--- config.mk ---
export PLATFORM = asap7
export DESIGN_NAME = mandelbrot_pixel_engine_flat
export DESIGN_NICKNAME = d
export VERILOG_FILES = /design/src/rtl/mandelbrot_pkg.sv /design/src/rtl/mandelbrot_pixel_engine_if.sv /design/src/rtl/mandelbrot_alu.sv /design/src/rtl/mandelbrot_pixel_engine.sv /design/src/flat_wrapper.sv
export SDC_FILE = /design/constraint.sdc
export NUM_CORES = 1
export LEC_CHECK = 0
export ABC_AREA = 0
export BUFFER_PORTS_ARGS = -buffer_cell BUFx2_ASAP7_75t_R
export CORE_MARGIN = 1
export CORE_UTILIZATION = 38
export CORNER = TC
export DETAILED_ROUTE_END_ITERATION = 10
export PLACE_DENSITY = 0.67
export SLEW_MARGIN = 0
export SYNTH_ARGS = -nofsm -noshare
export SYNTH_HDL_FRONTEND = slang
export SYNTH_SLANG_ARGS = --single-unit
export TNS_END_PERCENT = 20
--- constraint.sdc ---
# times in ps, capacitances in fF
create_clock -name clk -period 1610 [get_ports clk]
set_clock_uncertainty 20 [all_clocks]
set_input_delay 161 -clock clk [delete_from_list [all_inputs] [get_ports clk]]
set_output_delay 161 -clock clk [all_outputs]
set_load 2 [all_outputs]
--- src/rtl/mandelbrot_pkg.sv ---
// Shared types and constants for the Mandelbrot pixel engine.
// Holds the FSM state encoding and default fixed-point parameters.
// Fixed-point format is 2.(WIDTH-2) two's complement.
package mandelbrot_pkg;

  localparam int DEF_WIDTH      = 8;
  localparam int DEF_ITER_WIDTH = 6;

  // 1.0 in the default 2.(WIDTH-2) format
  localparam int FX_ONE = 1 << (DEF_WIDTH - 2);

  typedef enum logic [1:0] {
    ST_IDLE = 2'd0,
    ST_ITER = 2'd1,
    ST_DONE = 2'd2
  } state_t;

endpackage

--- src/rtl/mandelbrot_pixel_engine_if.sv ---
// Request/result handshake bundle for the pixel engine.
// master = producer of requests and consumer of results; slave = engine.
// Widths follow the engine's WIDTH / ITER_WIDTH parameters.
interface mandelbrot_pixel_engine_if #(
  parameter int WIDTH      = 8,
  parameter int ITER_WIDTH = 6
);

  logic                  in_valid;
  logic                  in_ready;
  logic [WIDTH-1:0]      in_cr;
  logic [WIDTH-1:0]      in_ci;
  logic [ITER_WIDTH-1:0] max_iter;
  logic                  out_valid;
  logic                  out_ready;
  logic [ITER_WIDTH-1:0] out_iter;
  logic                  out_escaped;

  modport master (
    output in_valid, in_cr, in_ci, max_iter, out_ready,
    input  in_ready, out_valid, out_iter, out_escaped
  );

  modport slave (
    input  in_valid, in_cr, in_ci, max_iter, out_ready,
    output in_ready, out_valid, out_iter, out_escaped
  );

endinterface

--- src/rtl/mandelbrot_alu.sv ---
// One combinational Mandelbrot step: z' = z^2 + c, plus escape flags.
// Latency: zero cycles (purely combinational).
// No backpressure; size is judged on the current z, overflow on z'.
module mandelbrot_alu
  import mandelbrot_pkg::*;
#(
  parameter int WIDTH = DEF_WIDTH
) (
  input  logic [WIDTH-1:0] zr,
  input  logic [WIDTH-1:0] zi,
  input  logic [WIDTH-1:0] cr,
  input  logic [WIDTH-1:0] ci,
  output logic [WIDTH-1:0] out_zr,
  output logic [WIDTH-1:0] out_zi,
  output logic             size,
  output logic             overflow
);

  localparam int FRAC = WIDTH - 2;
  // Products carry 2*FRAC fraction bits; two guard bits keep sums exact.
  localparam int PW   = 2 * WIDTH + 2;

  // 4.0 at product scale, i.e. |z|^2 > 4 means |z| > 2
  localparam logic signed [PW-1:0] FOUR =
    {{(PW - 2*FRAC - 3){1'b0}}, 3'b100, {(2*FRAC){1'b0}}};

  logic signed [PW-1:0] zr_x, zi_x, cr_x, ci_x;
  logic signed [PW-1:0] zr2, zi2, zrzi, sum_sq;
  logic signed [PW-1:0] nr, ni;

  assign zr_x = {{(PW-WIDTH){zr[WIDTH-1]}}, zr};
  assign zi_x = {{(PW-WIDTH){zi[WIDTH-1]}}, zi};
  assign cr_x = {{(PW-WIDTH){cr[WIDTH-1]}}, cr};
  assign ci_x = {{(PW-WIDTH){ci[WIDTH-1]}}, ci};

  assign zr2    = zr_x * zr_x;
  assign zi2    = zi_x * zi_x;
  assign zrzi   = zr_x * zi_x;
  assign sum_sq = zr2 + zi2;

  // Full-precision next z, rescaled back to FRAC fraction bits
  assign nr = ((zr2 - zi2) >>> FRAC) + cr_x;
  assign ni = ((zrzi <<< 1) >>> FRAC) + ci_x;

  assign out_zr = nr[WIDTH-1:0];
  assign out_zi = ni[WIDTH-1:0];

  assign size = (sum_sq > FOUR);

  // Next z does not fit when the bits above the sign bit disagree with it
  assign overflow = ((nr[PW-1:WIDTH-1] != '0) && (nr[PW-1:WIDTH-1] != '1)) ||
                    ((ni[PW-1:WIDTH-1] != '0) && (ni[PW-1:WIDTH-1] != '1));

endmodule

--- src/rtl/mandelbrot_pixel_engine.sv ---
// Escape-time iteration engine for one Mandelbrot pixel per request.
// Latency: k+1 cycles from accept to out_valid, k = iterations completed.
// Accepts only in IDLE; result held in DONE until out_ready.
module mandelbrot_pixel_engine
  import mandelbrot_pkg::*;
#(
  parameter int WIDTH      = DEF_WIDTH,
  parameter int ITER_WIDTH = DEF_ITER_WIDTH
) (
  input  logic                        clk,
  input  logic                        rst_n,
  mandelbrot_pixel_engine_if.slave    bus
);

  state_t                state_q, state_d;
  logic [WIDTH-1:0]      zr_q, zi_q, cr_q, ci_q;
  logic [ITER_WIDTH-1:0] iter_q, max_lat_q, res_iter_q;
  logic                  res_esc_q;

  logic [WIDTH-1:0]      alu_zr, alu_zi;
  logic                  alu_size, alu_ovf;

  logic                  accept, step, finish, fin_esc;

  mandelbrot_alu #(.WIDTH(WIDTH)) u_alu (
    .zr       (zr_q),
    .zi       (zi_q),
    .cr       (cr_q),
    .ci       (ci_q),
    .out_zr   (alu_zr),
    .out_zi   (alu_zi),
    .size     (alu_size),
    .overflow (alu_ovf)
  );

  // State register
  always_ff @(posedge clk or negedge rst_n) begin
    if (!rst_n) state_q <= ST_IDLE;
    else        state_q <= state_d;
  end

  // Next-state and datapath control; escape beats the limit in the same cycle
  always_comb begin
    state_d = state_q;
    accept  = 1'b0;
    step    = 1'b0;
    finish  = 1'b0;
    fin_esc = 1'b0;
    case (state_q)
      ST_IDLE: begin
        if (bus.in_valid) begin
          accept  = 1'b1;
          state_d = ST_ITER;
        end
      end
      ST_ITER: begin
        if (alu_size || alu_ovf) begin
          finish  = 1'b1;
          fin_esc = 1'b1;
          state_d = ST_DONE;
        end else if (iter_q == max_lat_q) begin
          finish  = 1'b1;
          state_d = ST_DONE;
        end else begin
          step = 1'b1;
        end
      end
      ST_DONE: begin
        if (bus.out_ready) state_d = ST_IDLE;
      end
      default: state_d = ST_IDLE;
    endcase
  end

  // z, c, limit and counter registers; c and limit only change on accept
  always_ff @(posedge clk or negedge rst_n) begin
    if (!rst_n) begin
      zr_q      <= '0;
      zi_q      <= '0;
      cr_q      <= '0;
      ci_q      <= '0;
      max_lat_q <= '0;
      iter_q    <= '0;
    end else if (accept) begin
      zr_q      <= '0;
      zi_q      <= '0;
      cr_q      <= bus.in_cr;
      ci_q      <= bus.in_ci;
      max_lat_q <= bus.max_iter;
      iter_q    <= '0;
    end else if (step) begin
      zr_q   <= alu_zr;
      zi_q   <= alu_zi;
      iter_q <= iter_q + 1'b1;
    end
  end

  // Result registers, written once when iteration stops
  always_ff @(posedge clk or negedge rst_n) begin
    if (!rst_n) begin
      res_iter_q <= '0;
      res_esc_q  <= 1'b0;
    end else if (finish) begin
      res_iter_q <= iter_q;
      res_esc_q  <= fin_esc;
    end
  end

  assign bus.in_ready    = (state_q == ST_IDLE);
  assign bus.out_valid   = (state_q == ST_DONE);
  assign bus.out_iter    = res_iter_q;
  assign bus.out_escaped = res_esc_q;

endmodule

--- src/flat_wrapper.sv ---
// flat-port wrapper written by rule: the top's interface ports become plain ports
module mandelbrot_pixel_engine_flat import mandelbrot_pkg::*;
#(
  parameter int WIDTH      = DEF_WIDTH,
  parameter int ITER_WIDTH = DEF_ITER_WIDTH
)
  (clk, rst_n, bus_in_valid, bus_in_cr, bus_in_ci, bus_max_iter, bus_out_ready, bus_in_ready, bus_out_valid, bus_out_iter, bus_out_escaped);
  mandelbrot_pixel_engine_if #(.WIDTH(WIDTH), .ITER_WIDTH(ITER_WIDTH)) bus_i ();
  input  logic clk;
  input  logic rst_n;
  input wire logic [$bits(bus_i.in_valid)-1:0] bus_in_valid;
  input wire logic [$bits(bus_i.in_cr)-1:0] bus_in_cr;
  input wire logic [$bits(bus_i.in_ci)-1:0] bus_in_ci;
  input wire logic [$bits(bus_i.max_iter)-1:0] bus_max_iter;
  input wire logic [$bits(bus_i.out_ready)-1:0] bus_out_ready;
  output wire logic [$bits(bus_i.in_ready)-1:0] bus_in_ready;
  output wire logic [$bits(bus_i.out_valid)-1:0] bus_out_valid;
  output wire logic [$bits(bus_i.out_iter)-1:0] bus_out_iter;
  output wire logic [$bits(bus_i.out_escaped)-1:0] bus_out_escaped;
  assign bus_i.in_valid = bus_in_valid;
  assign bus_i.in_cr = bus_in_cr;
  assign bus_i.in_ci = bus_in_ci;
  assign bus_i.max_iter = bus_max_iter;
  assign bus_i.out_ready = bus_out_ready;
  assign bus_in_ready = bus_i.in_ready;
  assign bus_out_valid = bus_i.out_valid;
  assign bus_out_iter = bus_i.out_iter;
  assign bus_out_escaped = bus_i.out_escaped;
  mandelbrot_pixel_engine #(.WIDTH(WIDTH), .ITER_WIDTH(ITER_WIDTH)) u_core (.clk(clk), .rst_n(rst_n), .bus(bus_i));
endmodule
Yosys cells after proc, flatten, opt, wreduce, memory -nomap -nowiden
Index checks and enable logic that the tools add are counted.
- add/subtract/negate cells: 5
- multipliers: 3
- div/mod/pow operators: 0
- order comparisons: 1
- equal/unequal tests: 8
- shift operators: 0
- mux-type cells: 21
- bitwise operators: 0
- reduce and logical (&&, ||, !) cells: 9
- operator list (kind ; number):
    8-bit by 8-bit multiplier with 16-bit output ; 3
    8-bit two-way mux ; 4
    11-bit by 8-bit adder with 12-bit output ; 2
    11-bit inequality test, second input constant ; 2
    11-bit nonzero test ; 2
    16-bit by 16-bit adder with 17-bit output ; 1
    17-bit by 16-bit greater-than comparator with 1-bit output, second input constant ; 1
    16-bit by 16-bit subtractor with 17-bit output ; 1
    6-bit two-way mux ; 2
    1-bit two-way mux ; 10
    2-bit two-way mux ; 4
    6-bit by 1-bit adder with 6-bit output, second input constant ; 1
    6-bit equality test ; 1
    2-bit one-hot mux with 3 select lines ; 1
    2-bit inequality test, second input constant ; 2
    3-bit by 1-bit inequality test with 1-bit output, second input constant ; 1
    3-bit AND reduction ; 1
    2-bit by 1-bit equality test with 1-bit output, second input constant ; 1
    2-bit equality test, second input constant ; 1
    1-bit logical AND ; 2
    2-bit logical NOT ; 1
    1-bit logical OR ; 2
    2-bit nonzero test ; 1
- bits in registers: 53
- bits in latches: 0
- RAM bits: 0
- memory bits (read-only): 0
- input port bits: 26
- output and inout bits: 9
- word-level logic and storage cells: 56
- memories: 0

Longest topological paths before layout
Gate-level depths: netlist (run 1).
- depth in word-level cells: 11
- mapped depth: 35
- gate-level depth less buffers: 31

Cells and area by module
A second synthesis (run 1) with hierarchy kept.
- cells, all modules: 1161
- area, all modules: 137.300 µm²
- modules (own cells, without submodules) (module ; times used ; cells each ; area an instance (µm²) ; seq. area each (µm²)):
    mandelbrot_alu ; 1 ; 916 ; 100.602 ; 0.000
    mandelbrot_pixel_engine ; 1 ; 245 ; 36.698 ; 20.091

Worst setup path after synthesis (run 1)
OpenSTA, ideal clock, no wires.
- path kind: reg2reg
- from: register u_core.zi_q[7]
- to: register u_core.zr_q[2]
- library setup time: 28.3 ps
- arrival time: 1132.3 ps
- data required time: 1561.7 ps
- path slack: 429.4 ps
- cell stages (with the launch flop): 31
- buffers on the path: 4
- clock period less this slack: 1180.6 ps
- cell sequence: DFFASRHQNx1 > BUFx2 > INVx1 > BUFx2 > AND2x2 > FAx1 > INVx1 > FAx1 > INVx1 > FAx1 > INVx1 > FAx1 > FAx1 > INVx1 > MAJx2 > MAJx2 > FAx1 > INVx1 > FAx1 > FAx1 > FAx1 > XNOR2x2 > XNOR2x2 > XNOR2x2 > OAI21x1 > NAND2x1 > AOI211x1 > BUFx6f > BUFx6f > AO221x1 > OAI21x1
- longest elaborated chain between the ends: 10
- elaborated cells on any way between the ends: 20
- those cells by class: add/sub: 4; mul: 2; order compare: 1; eq/ne: 2; mux: 4; reduce/logical: 7
- ends and longest elaborated chain (what ; line ; source):
    from (decl) ; mandelbrot_pixel_engine.sv:16 ; logic [WIDTH-1:0] zr_q, zi_q, cr_q, ci_q;
    from (signal assigned) ; mandelbrot_pixel_engine.sv:93 ; zi_q <= alu_zi;
    8-bit by 8-bit multiplier with 16-bit output ; mandelbrot_alu.sv:37 ; assign zi2 = zi_x * zi_x;
    16-bit by 16-bit subtractor with 17-bit output ; mandelbrot_alu.sv:42 ; assign nr = ((zr2 - zi2) >>> FRAC) + cr_x;
    11-bit by 8-bit adder with 12-bit output ; mandelbrot_alu.sv:42 ;
    11-bit inequality test / 11-bit nonzero test (equally long branches) ; mandelbrot_alu.sv:51 ; assign overflow = ((nr[PW-1:WIDTH-1] != '0) && (nr[PW-1:WIDTH-1] != '1)) ||
    1-bit logical AND ; mandelbrot_alu.sv:51 ;
    1-bit logical OR ; mandelbrot_alu.sv:51 ;
    1-bit logical OR ; mandelbrot_pixel_engine.sv:57 ; if (alu_size || alu_ovf) begin
    1-bit two-way mux ; mandelbrot_pixel_engine.sv:57 ;
    1-bit two-way mux ; mandelbrot_pixel_engine.sv:49 ; case (state_q)
    2-bit nonzero test (no source line) ; -- ;
    to (signal assigned) ; mandelbrot_pixel_engine.sv:92 ; zr_q <= alu_zr;
    to (decl) ; mandelbrot_pixel_engine.sv:16 ;
Several ways; a longest one is shown, not always the timed one. The select of a mux whose other input is x is not followed.
A chain may end at the register's enable or synchronous reset.

Worst setup path after layout (run 1)
- from: register u_core.zr_q[7]
- to: register u_core.iter_q[2]
- longest elaborated chain between the ends: 10
- elaborated cells on any way between the ends: 18
- those cells by class: add/sub: 4; mul: 2; order compare: 1; eq/ne: 2; mux: 2; reduce/logical: 7
- ends and longest elaborated chain (what ; line ; source):
    8-bit by 8-bit multiplier with 16-bit output ; mandelbrot_alu.sv:36 ; assign zr2 = zr_x * zr_x;
    16-bit by 16-bit subtractor with 17-bit output ; mandelbrot_alu.sv:42 ;
    11-bit by 8-bit adder with 12-bit output ; mandelbrot_alu.sv:42 ;
    11-bit inequality test / 11-bit nonzero test (equally long branches) ; mandelbrot_alu.sv:51 ;
    1-bit logical AND ; mandelbrot_alu.sv:51 ;
    1-bit logical OR ; mandelbrot_alu.sv:51 ;
    1-bit logical OR (*) ; mandelbrot_pixel_engine.sv:57 ;
    1-bit two-way mux (*) ; mandelbrot_pixel_engine.sv:57 ;
    1-bit two-way mux (*) ; mandelbrot_pixel_engine.sv:49 ;
    2-bit nonzero test (no source line) (*) ; -- ;
    to (signal assigned) ; mandelbrot_pixel_engine.sv:94 ; iter_q <= iter_q + 1'b1;
    to (decl) ; mandelbrot_pixel_engine.sv:17 ; logic [ITER_WIDTH-1:0] iter_q, max_lat_q, res_iter_q;
Every way passes the cells marked *; elsewhere a longest branch is shown, timed or not.

==> results.ini, run 1 <==
[power_and_ir_drop]
vdd_drop_max_uv = 2650
p_per_area_nw_per_um2 = 4920
p_leak_uw = 0.122
p_total_uw = 668

[global_route]
overflow = 0
grt_pass1_vias = 8167
grt_max_degree = 54
grt_util_all_layers = 0.0741
grt_pass1_wl_um = 4090

[detailed_routing]
drt_drc_violations_left = 0
drtIter0Drc = 237
vias = 8625
drt-total-wl_um = 2490
vias_per_cell = 6.91
antenna_left = 0
dr.pass1.iters = 4
wl_per_cell_um = 2.00

[floorplanning]
fp-row-count = 68
initial_utilization = 0.384
die_h_um = 20.5
ios = 35
die_area_um2 = 421
fp.coreArea_um2 = 339
die_w_um = 20.5

[synthesis]
synthMostInstantiatedCell = INVx1
synth_area_leaders = FAx1, DFFASRHQNx1, XNOR2x2
ys_ff_latch = 53
yosysSeqAreaShare = 0.154
syn_avg_cell_area_um2 = 0.122
syn_area_um2 = 130
synth_top_area_cell = FAx1
synth_common_cells = INVx1, FAx1, NOR2x1
synth_ff_type = DFFASRHQNx1
synth_cell_types = 40
syn_inst = 1071
async_reset_ff_frac = 1.00
yosysWarningCount = 1
yosysTopAreaCellShare = 0.180

[cts]
clk_pin_slew_ps = 29
cts_setup_buffers = 0
clock_sinks = 53
ctsHoldBuffers = 0
htree_levels = 2
cts_root_buf = BUFx4
clk_path_buf_depth = 2
cts_resized = 0
cts_tree = done
cts_inserted_buffers = 5
insertion_delay_ps = 59

[setup_path]
cp-start-kind = flop
critPathArrivalTime_ps = 1398
slowest_delay_ps = 139
path_common_cell = FAx1
crit_slowest_cell = DFFASRHQNx1
cp_max_fo = 30
required_ps = 1632
critical_path_buf_inv_count = 7
end_kind = flop
path_class = flop to flop
path_delay_family = adder cells

[placed_design]
hpwlAfterDp_um = 1980
io_buffer_count = 34
dpl_worst_slack_ps = 250
place_area_um2 = 135
gp_congestion = 0.580

[sta]
worstMarginPinSlew_ps = 245
hold_slack_ps = 39.5
tns_ps = 0
period_minus_slack_ps = 1376
setup_slack_ps = 234
fmax_mhz = 727
maxSlewHeadroom = 0.235
fin_crit_sh = 0.854
rsz0062_at_grt = no
hold_violations = 0
setup_violations = 0
drv_slew = 0

[cells_and_area]
layout-drive-gt1-share = 0.344
n_fill_cell = 1638
design_area_um2 = 136
antennaDiodeCount = 0
layout.nets = 1252
area_growth_pct = 4.23

[status]
outcome = completed

[run]
maxCapViolCount = 0

[hold_path]
hp-class = flop to flop

-- cell families after synthesis --
family / synth area share
buffers and inverters: 0.105
DFF: 0.154
other: 0.000336
adders and majority gates: 0.237
xor gates and xnor gates: 0.162
AOI/OAI and AO/OA: 0.149
and+or+nand+nor: 0.193
-- cell type report --
class	instances	area, um^2	area share
Multi-Input combinational cell	757	96.5	0.710
Clock buffer	7	0.758	0.00558
Sequential cell	53	20.1	0.148
Tie cell	53	2.32	0.0171
Inverter	194	8.50	0.0626
Timing Repair Buffer	47	3.62	0.0266
Clock inverter	1	0.0729	0.000537
Tap cell	136	3.97	0.0292
-- layout by cell type, fill, tap and decap left out, types with 6 or more instances in the layout --
cell type	count
OA211x2	16
AND3x1	25
DFFASRHQNx1	53
NAND2x1	25
OR4x1	13
OA21x2	29
FAx1	115
XOR2x2	34
OR2x2	36
NOR2x1	99
OR3x1	26
TIEHIx1	53
AO21x1	68
AO221x1	7
MAJx2	56
AO32x1	6
XNOR2x1	6
INVx1	193
XNOR2x2	91
BUFx3	13
BUFx2	35
AND2x2	50
OAI21x1	15
-- path summary, 6_finish.rpt --
check                      cells after the start  slack (ps)                                 end                               start
max                                           27         234        u_core.iter_q[2]$_DFFE_PN0P_          u_core.zr_q[7]$_DFFE_PN0P_
min                                            1          39  u_core.bus.out_escaped$_DFFE_PN0P_  u_core.bus.out_escaped$_DFFE_PN0P_
max reg2reg                                   27         234        u_core.iter_q[2]$_DFFE_PN0P_          u_core.zr_q[7]$_DFFE_PN0P_
min reg2reg                                    1          39  u_core.bus.out_escaped$_DFFE_PN0P_  u_core.bus.out_escaped$_DFFE_PN0P_
max in group asynchronous                      1        1397          u_core.zi_q[7]$_DFFE_PN0P_                               rst_n
min in group asynchronous                      1         124     u_core.max_lat_q[3]$_DFFE_PN0P_                               rst_n
-- power by group --
group | total, uW | switching [uW] | internal [uW] | leakage, uW
Clock | 20.5 | 11.9 | 8.60 | 0.000981
Combinational | 567 | 300 | 267 | 0.113
Sequential | 81.1 | 24.1 | 57.0 | 0.00850
-- metrics by stage --
stage	instances	utilization
2_1_floorplan	1123	-
6_report	1248	0.400
5_1_grt	1248	0.400
4_1_cts	1248	0.400
3_5_place_dp	1240	0.398
3_3_place_gp	1240	0.398
-- layer usage --
metal	routed length [um]	global-route usage	up-vias
M5	30	0.00853	0
M2	952	0.182	5037
M1	-	-	3136
M6	0	0	0
M4	203	0.0104	21
M3	1310	0.157	431
M7	0	0	-
-- sequential cells by signal (all words and copies together) (netlist names) --
name / count
u_core.bus.out_escaped: 1
u_core.bus.out_iter: 6
u_core.ci_q: 8
u_core.cr_q: 8
u_core.iter_q: 6
u_core.max_lat_q: 6
u_core.state_q: 2
u_core.zi_q: 8
u_core.zr_q: 8
No activity file was read; power rests on OpenSTA's default activity.
==> inputs of run 2 (changes only) <==
CTS_BUF_LIST = BUFx8_ASAP7_75t_R BUFx16f_ASAP7_75t_R   (was not set)
==> run 2 against run 1 <==
Setup slack better by 2.3 ps. Maximum frequency is 0.17% higher. Worst hold slack better by 0.28 ps. Critical path depth stayed put. Clock power is 24% higher. Die area stayed put. Wire length hardly changed. Combinational power hardly changed. Utilization is 0.099 points higher. Register-to-register slack better by 2 ps. Count of clock-buffer cells in the layout is 1 lower. Largest power group unchanged.
==> results.ini, run 2 (synthesis gave the netlist of run 1 again) <==
[status]
outcome = completed

[global_route]
overflow = 0
grt_max_degree = 54
grt_pass1_vias = 8159
grt_util_all_layers = 0.0741
grt_pass1_wl_um = 4090

[floorplanning]
die_w_um = 20.5
fp-row-count = 68
initial_utilization = 0.384
fp.coreArea_um2 = 339
ios = 35
die_area_um2 = 421
die_h_um = 20.5

[cts]
clk_path_buf_depth = 2
clock_sinks = 53
insertion_delay_ps = 50
ctsHoldBuffers = 0
cts_inserted_buffers = 5
cts_setup_buffers = 0
cts_resized = 0
clk_pin_slew_ps = 19
htree_levels = 2
cts_tree = done
cts_root_buf = BUFx8

[setup_path]
required_ps = 1622
end_kind = flop
path_class = flop to flop
ff2ff_setup_slack_ps = 237
critPathArrivalTime_ps = 1386
cp_max_fo = 30
r2r_cells = 27
cp-start-kind = flop

[placed_design]
io_buffer_count = 34
gp_congestion = 0.580
hpwlAfterDp_um = 1980
place_area_um2 = 135

[sta]
setup_violations = 0
hold_violations = 0
period_minus_slack_ps = 1373
rsz0062_at_grt = no
maxSlewHeadroom = 0.230
worstMarginPinSlew_ps = 246
drv_slew = 0
tns_ps = 0
fmax_mhz = 728
fin_crit_sh = 0.853

[run]
maxCapViolCount = 0

[detailed_routing]
drt_drc_violations_left = 0
vias_per_cell = 6.89
wl_per_cell_um = 2.00
vias = 8604
drtIter0Drc = 229
dr.pass1.iters = 4
antenna_left = 0
drt-total-wl_um = 2490

[hold_path]
holdPathStages = 1
hp-class = flop to flop

[cells_and_area]
layout_commonest_cell = INVx1
layout.nets = 1252
design_area_um2 = 136
n_fill_cell = 1636
antennaDiodeCount = 0
layout-drive-gt1-share = 0.343
area_growth_pct = 4.49
final_cell_mix = INVx1, FAx1, NOR2x1

[power_and_ir_drop]
p_leak_uw = 0.123
p_total_uw = 674
vdd_drop_max_uv = 2650
p_per_area_nw_per_um2 = 4950

-- run 2: final cells by class --
type / count / area (um^2) / area share
clock buffers: 6 / 1.05 / 0.00771
clock inverters: 2 / 0.117 / 0.000857
inverters: 194 / 8.50 / 0.0624
multi-input cells: 757 / 96.5 / 0.709
flip-flops and latches: 53 / 20.1 / 0.148
well taps: 136 / 3.97 / 0.0291
tie cells: 53 / 2.32 / 0.0170
repair buffers: 47 / 3.62 / 0.0266
-- run 2: worst max-delay path, stage by stage (launching register included) --
cell and delay [ps]:
DFFASRHQNx1 138, INVx1 88, AND2x2 49, FAx1 52, INVx1 21, FAx1 43, INVx1 19, FAx1 39
INVx1 20, FAx1 93, FAx1 84, INVx1 34, MAJx2 35, FAx1 105, MAJx2 56, MAJx2 30
FAx1 21, INVx1 22, FAx1 36, XNOR2x2 39, XNOR2x2 37, XNOR2x2 29, OAI21x1 13, NAND2x1 21
AOI211x1 14, BUFx3 44, NAND2x1 85, OA211x2 52
-- run 2: power by group --
part	leakage, uW	internal (uW)	switching [uW]
clock network	0.00153	13.1	12.3
logic	0.113	267	300
registers	0.00850	57.3	24.1
-- run 2: final timing paths --
| check | endpoint | start |
|---|---|---|
| hold reg to reg | u_core.bus.out_escaped$_DFFE_PN0P_ | u_core.bus.out_escaped$_DFFE_PN0P_ |
| setup / recovery | u_core.iter_q[2]$_DFFE_PN0P_ | u_core.zr_q[7]$_DFFE_PN0P_ |
| hold / removal | u_core.bus.out_escaped$_DFFE_PN0P_ | u_core.bus.out_escaped$_DFFE_PN0P_ |
| min in group asynchronous | u_core.max_lat_q[3]$_DFFE_PN0P_ | rst_n |
| setup reg to reg | u_core.iter_q[2]$_DFFE_PN0P_ | u_core.zr_q[7]$_DFFE_PN0P_ |
| max in group asynchronous | u_core.bus.out_iter[1]$_DFFE_PN0P_ | rst_n |
-- run 2: metrics by stage --
stage / utilization / instances / setup WS (ps) / hold slack, ps
after floorplan: - / 1123 / 429 / 35.5
after global placement: 0.398 / 1240 / 273 / 39.9
after detailed placement: 0.398 / 1240 / 250 / 38.9
after CTS: 0.401 / 1248 / 248 / 39.7
after global routing: 0.401 / 1248 / 171 / 41.7
final: 0.401 / 1248 / 237 / 39.7
-- run 2: metal layers --
layer	share of wire	wire [um]	GRT usage
M5	0.013	32	0.00853
M7	0	0	0
M6	0	0	0
M3	0.52	1300	0.157
M4	0.083	206	0.0107
M2	0.38	948	0.182
==> inputs of run 3 (changes only) <==
clock period = 1370 ps   (was 1610 ps; I/O delays follow)
==> run 3 against run 2 <==
Critical path depth decreased by 1. Cell area is 0.76% higher. Wire length increased by 1.5%. Clock power grew 18%.
==> results.ini, run 3 (synthesis gave the netlist of run 1 again) <==
[floorplanning]
ios = 35
fp-row-count = 68
die_h_um = 20.5
die_area_um2 = 421
die_w_um = 20.5
fp.coreArea_um2 = 339
initial_utilization = 0.384

[cts]
cts_setup_buffers = 0
clk_pin_slew_ps = 21
cts_tree = done
ctsHoldBuffers = 0
insertion_delay_ps = 51
clk_path_buf_depth = 2
clock_sinks = 53
cts_resized = 0
cts_root_buf = BUFx8
htree_levels = 2
cts_inserted_buffers = 5

[placed_design]
post-place-cells = 1250
hpwlAfterDp_um = 2020
io_buffer_count = 34
gp_congestion = 0.590
dpl_worst_slack_ps = 95.8

[detailed_routing]
vias = 8761
antenna_left = 0
wl_per_cell_um = 2.01
drt-total-wl_um = 2530
drtIter0Drc = 133
dr.pass1.iters = 4
drt_drc_violations_left = 0
vias_per_cell = 6.96

[power_and_ir_drop]
p_sw_uw = 398
p_per_area_nw_per_um2 = 5800
netSwitchingFraction = 0.500
p_comb_frac = 0.851
p_int_uw = 397
power_frac_seq = 0.111
vdd_drop_max_uv = 2950
pwr-share-clk = 0.038
p_leak_uw = 0.124

[hold_path]
hp-class = flop to flop
hold_start = u_core.bus.out_escaped$_DFFE_PN0P_

[sta]
drv_slew = 0
setup_violations = 0
maxSlewHeadroom = 0.289
setup_slack_ps = 95.8
fin_crit_sh = 0.930
period_minus_slack_ps = 1274
tns_ps = 0
fmax_mhz = 785
rsz0062_at_grt = no
worstMarginPinSlew_ps = 228
hold_violations = 0

[run]
maxCapViolCount = 0

[cells_and_area]
layout-drive-gt1-share = 0.349
layout_commonest_cell = INVx1
fin_util = 0.404
final_cell_mix = INVx1, FAx1, NOR2x1
antennaDiodeCount = 0
final_cells = 1258
layout.nets = 1262
area_growth_pct = 5.28

[global_route]
overflow = 0
grt_pass1_vias = 8296
grt_pass1_wl_um = 4140
grt_util_all_layers = 0.0750
grt_max_degree = 54

[setup_path]
ff2ff_setup_slack_ps = 96
r2r_cells = 26
setup.worst_path.end = u_core.iter_q[2]$_DFFE_PN0P_
timing.rr.start = u_core.zi_q[7]$_DFFE_PN0P_
crit_start = u_core.zi_q[7]$_DFFE_PN0P_
reg2reg_to = u_core.iter_q[2]$_DFFE_PN0P_
end_kind = flop
required_ps = 1383
critPathArrivalTime_ps = 1288
path_class = flop to flop
cp_max_fo = 17
cp-start-kind = flop

[status]
outcome = completed

[run 3: cell types whose count changed in the layout (fill, tap and decap cells not counted), sizes merged]
cell and delta:
BUF +9, CKINVDC +1
[run 3: worst min path at each step]
| stage | end | slack (ps) | cells past startpoint |
|---|---|---|---|
| 2_1_floorplan | u_core.bus.out_escaped$_DFFE_PN0P_ | 36 | 1 |
| 3_3_place_gp | u_core.bus.out_escaped$_DFFE_PN0P_ | 41 | 1 |
| 3_5_place_dp | u_core.bus.out_escaped$_DFFE_PN0P_ | 39 | 1 |
| 4_1_cts | u_core.bus.out_escaped$_DFFE_PN0P_ | 40 | 1 |
| 5_1_grt | u_core.bus.out_escaped$_DFFE_PN0P_ | 43 | 1 |
| 6_report | u_core.bus.out_escaped$_DFFE_PN0P_ | 40 | 1 |
[run 3: final cells by class]
type | instances | area, um^2
fill | 1699 | 202
multi-input combinational | 757 | 96.5
sequential | 53 | 20.1
inverter | 194 | 8.50
timing repair buffer | 57 | 4.49
tap | 136 | 3.97
tie | 53 | 2.32
clock buffer | 5 | 0.875
clock inverter | 3 | 0.452
[run 3: per-layer routing]
layer / vias to the layer above / wire, um / track usage
M1: 3156 / - / -
M2: 5122 / 983 / 0.185
M3: 466 / 1330 / 0.162
M4: 17 / 200 / 0.00932
M5: 0 / 11 / 0.00461
M6: 0 / 0 / 0
M7: - / 0 / 0
[run 3: power groups by stage]
stage,Combinational [uW],Sequential (uW),Clock [uW]
floorplan,635,80.8,0
global placement,672,89.3,0
detailed placement,676,89.6,0
CTS,680,88.4,30.3
global route,709,89.9,31.4
finish,677,88.4,29.9
[run 3: worst max-delay path: stages, from the launching register on]
cell and delay (ps):
DFFASRHQNx1 121, INVx1 28, AND2x2 29, FAx1 49, INVx1 20, FAx1 43
INVx1 19, FAx1 43, INVx1 20, FAx1 69, FAx1 52, FAx1 111
INVx1 38, FAx1 101, MAJx2 52, MAJx2 30, FAx1 21, INVx1 22
FAx1 38, XNOR2x2 39, XNOR2x2 37, XNOR2x2 30, OAI21x1 13, NAND2x1 21
AOI211x1 34, NAND2x1 99, OA211x2 52
[run 3: through the flow]
stage / total power [uW] / area [um^2] / hold WS [ps]
after global placement: 762 / 136 / 40.9
after floorplan: 716 / 133 / 35.5
after CTS: 799 / 137 / 39.7
final: 795 / 137 / 39.9
after detailed placement: 766 / 136 / 38.9
after global routing: 830 / 137 / 42.9
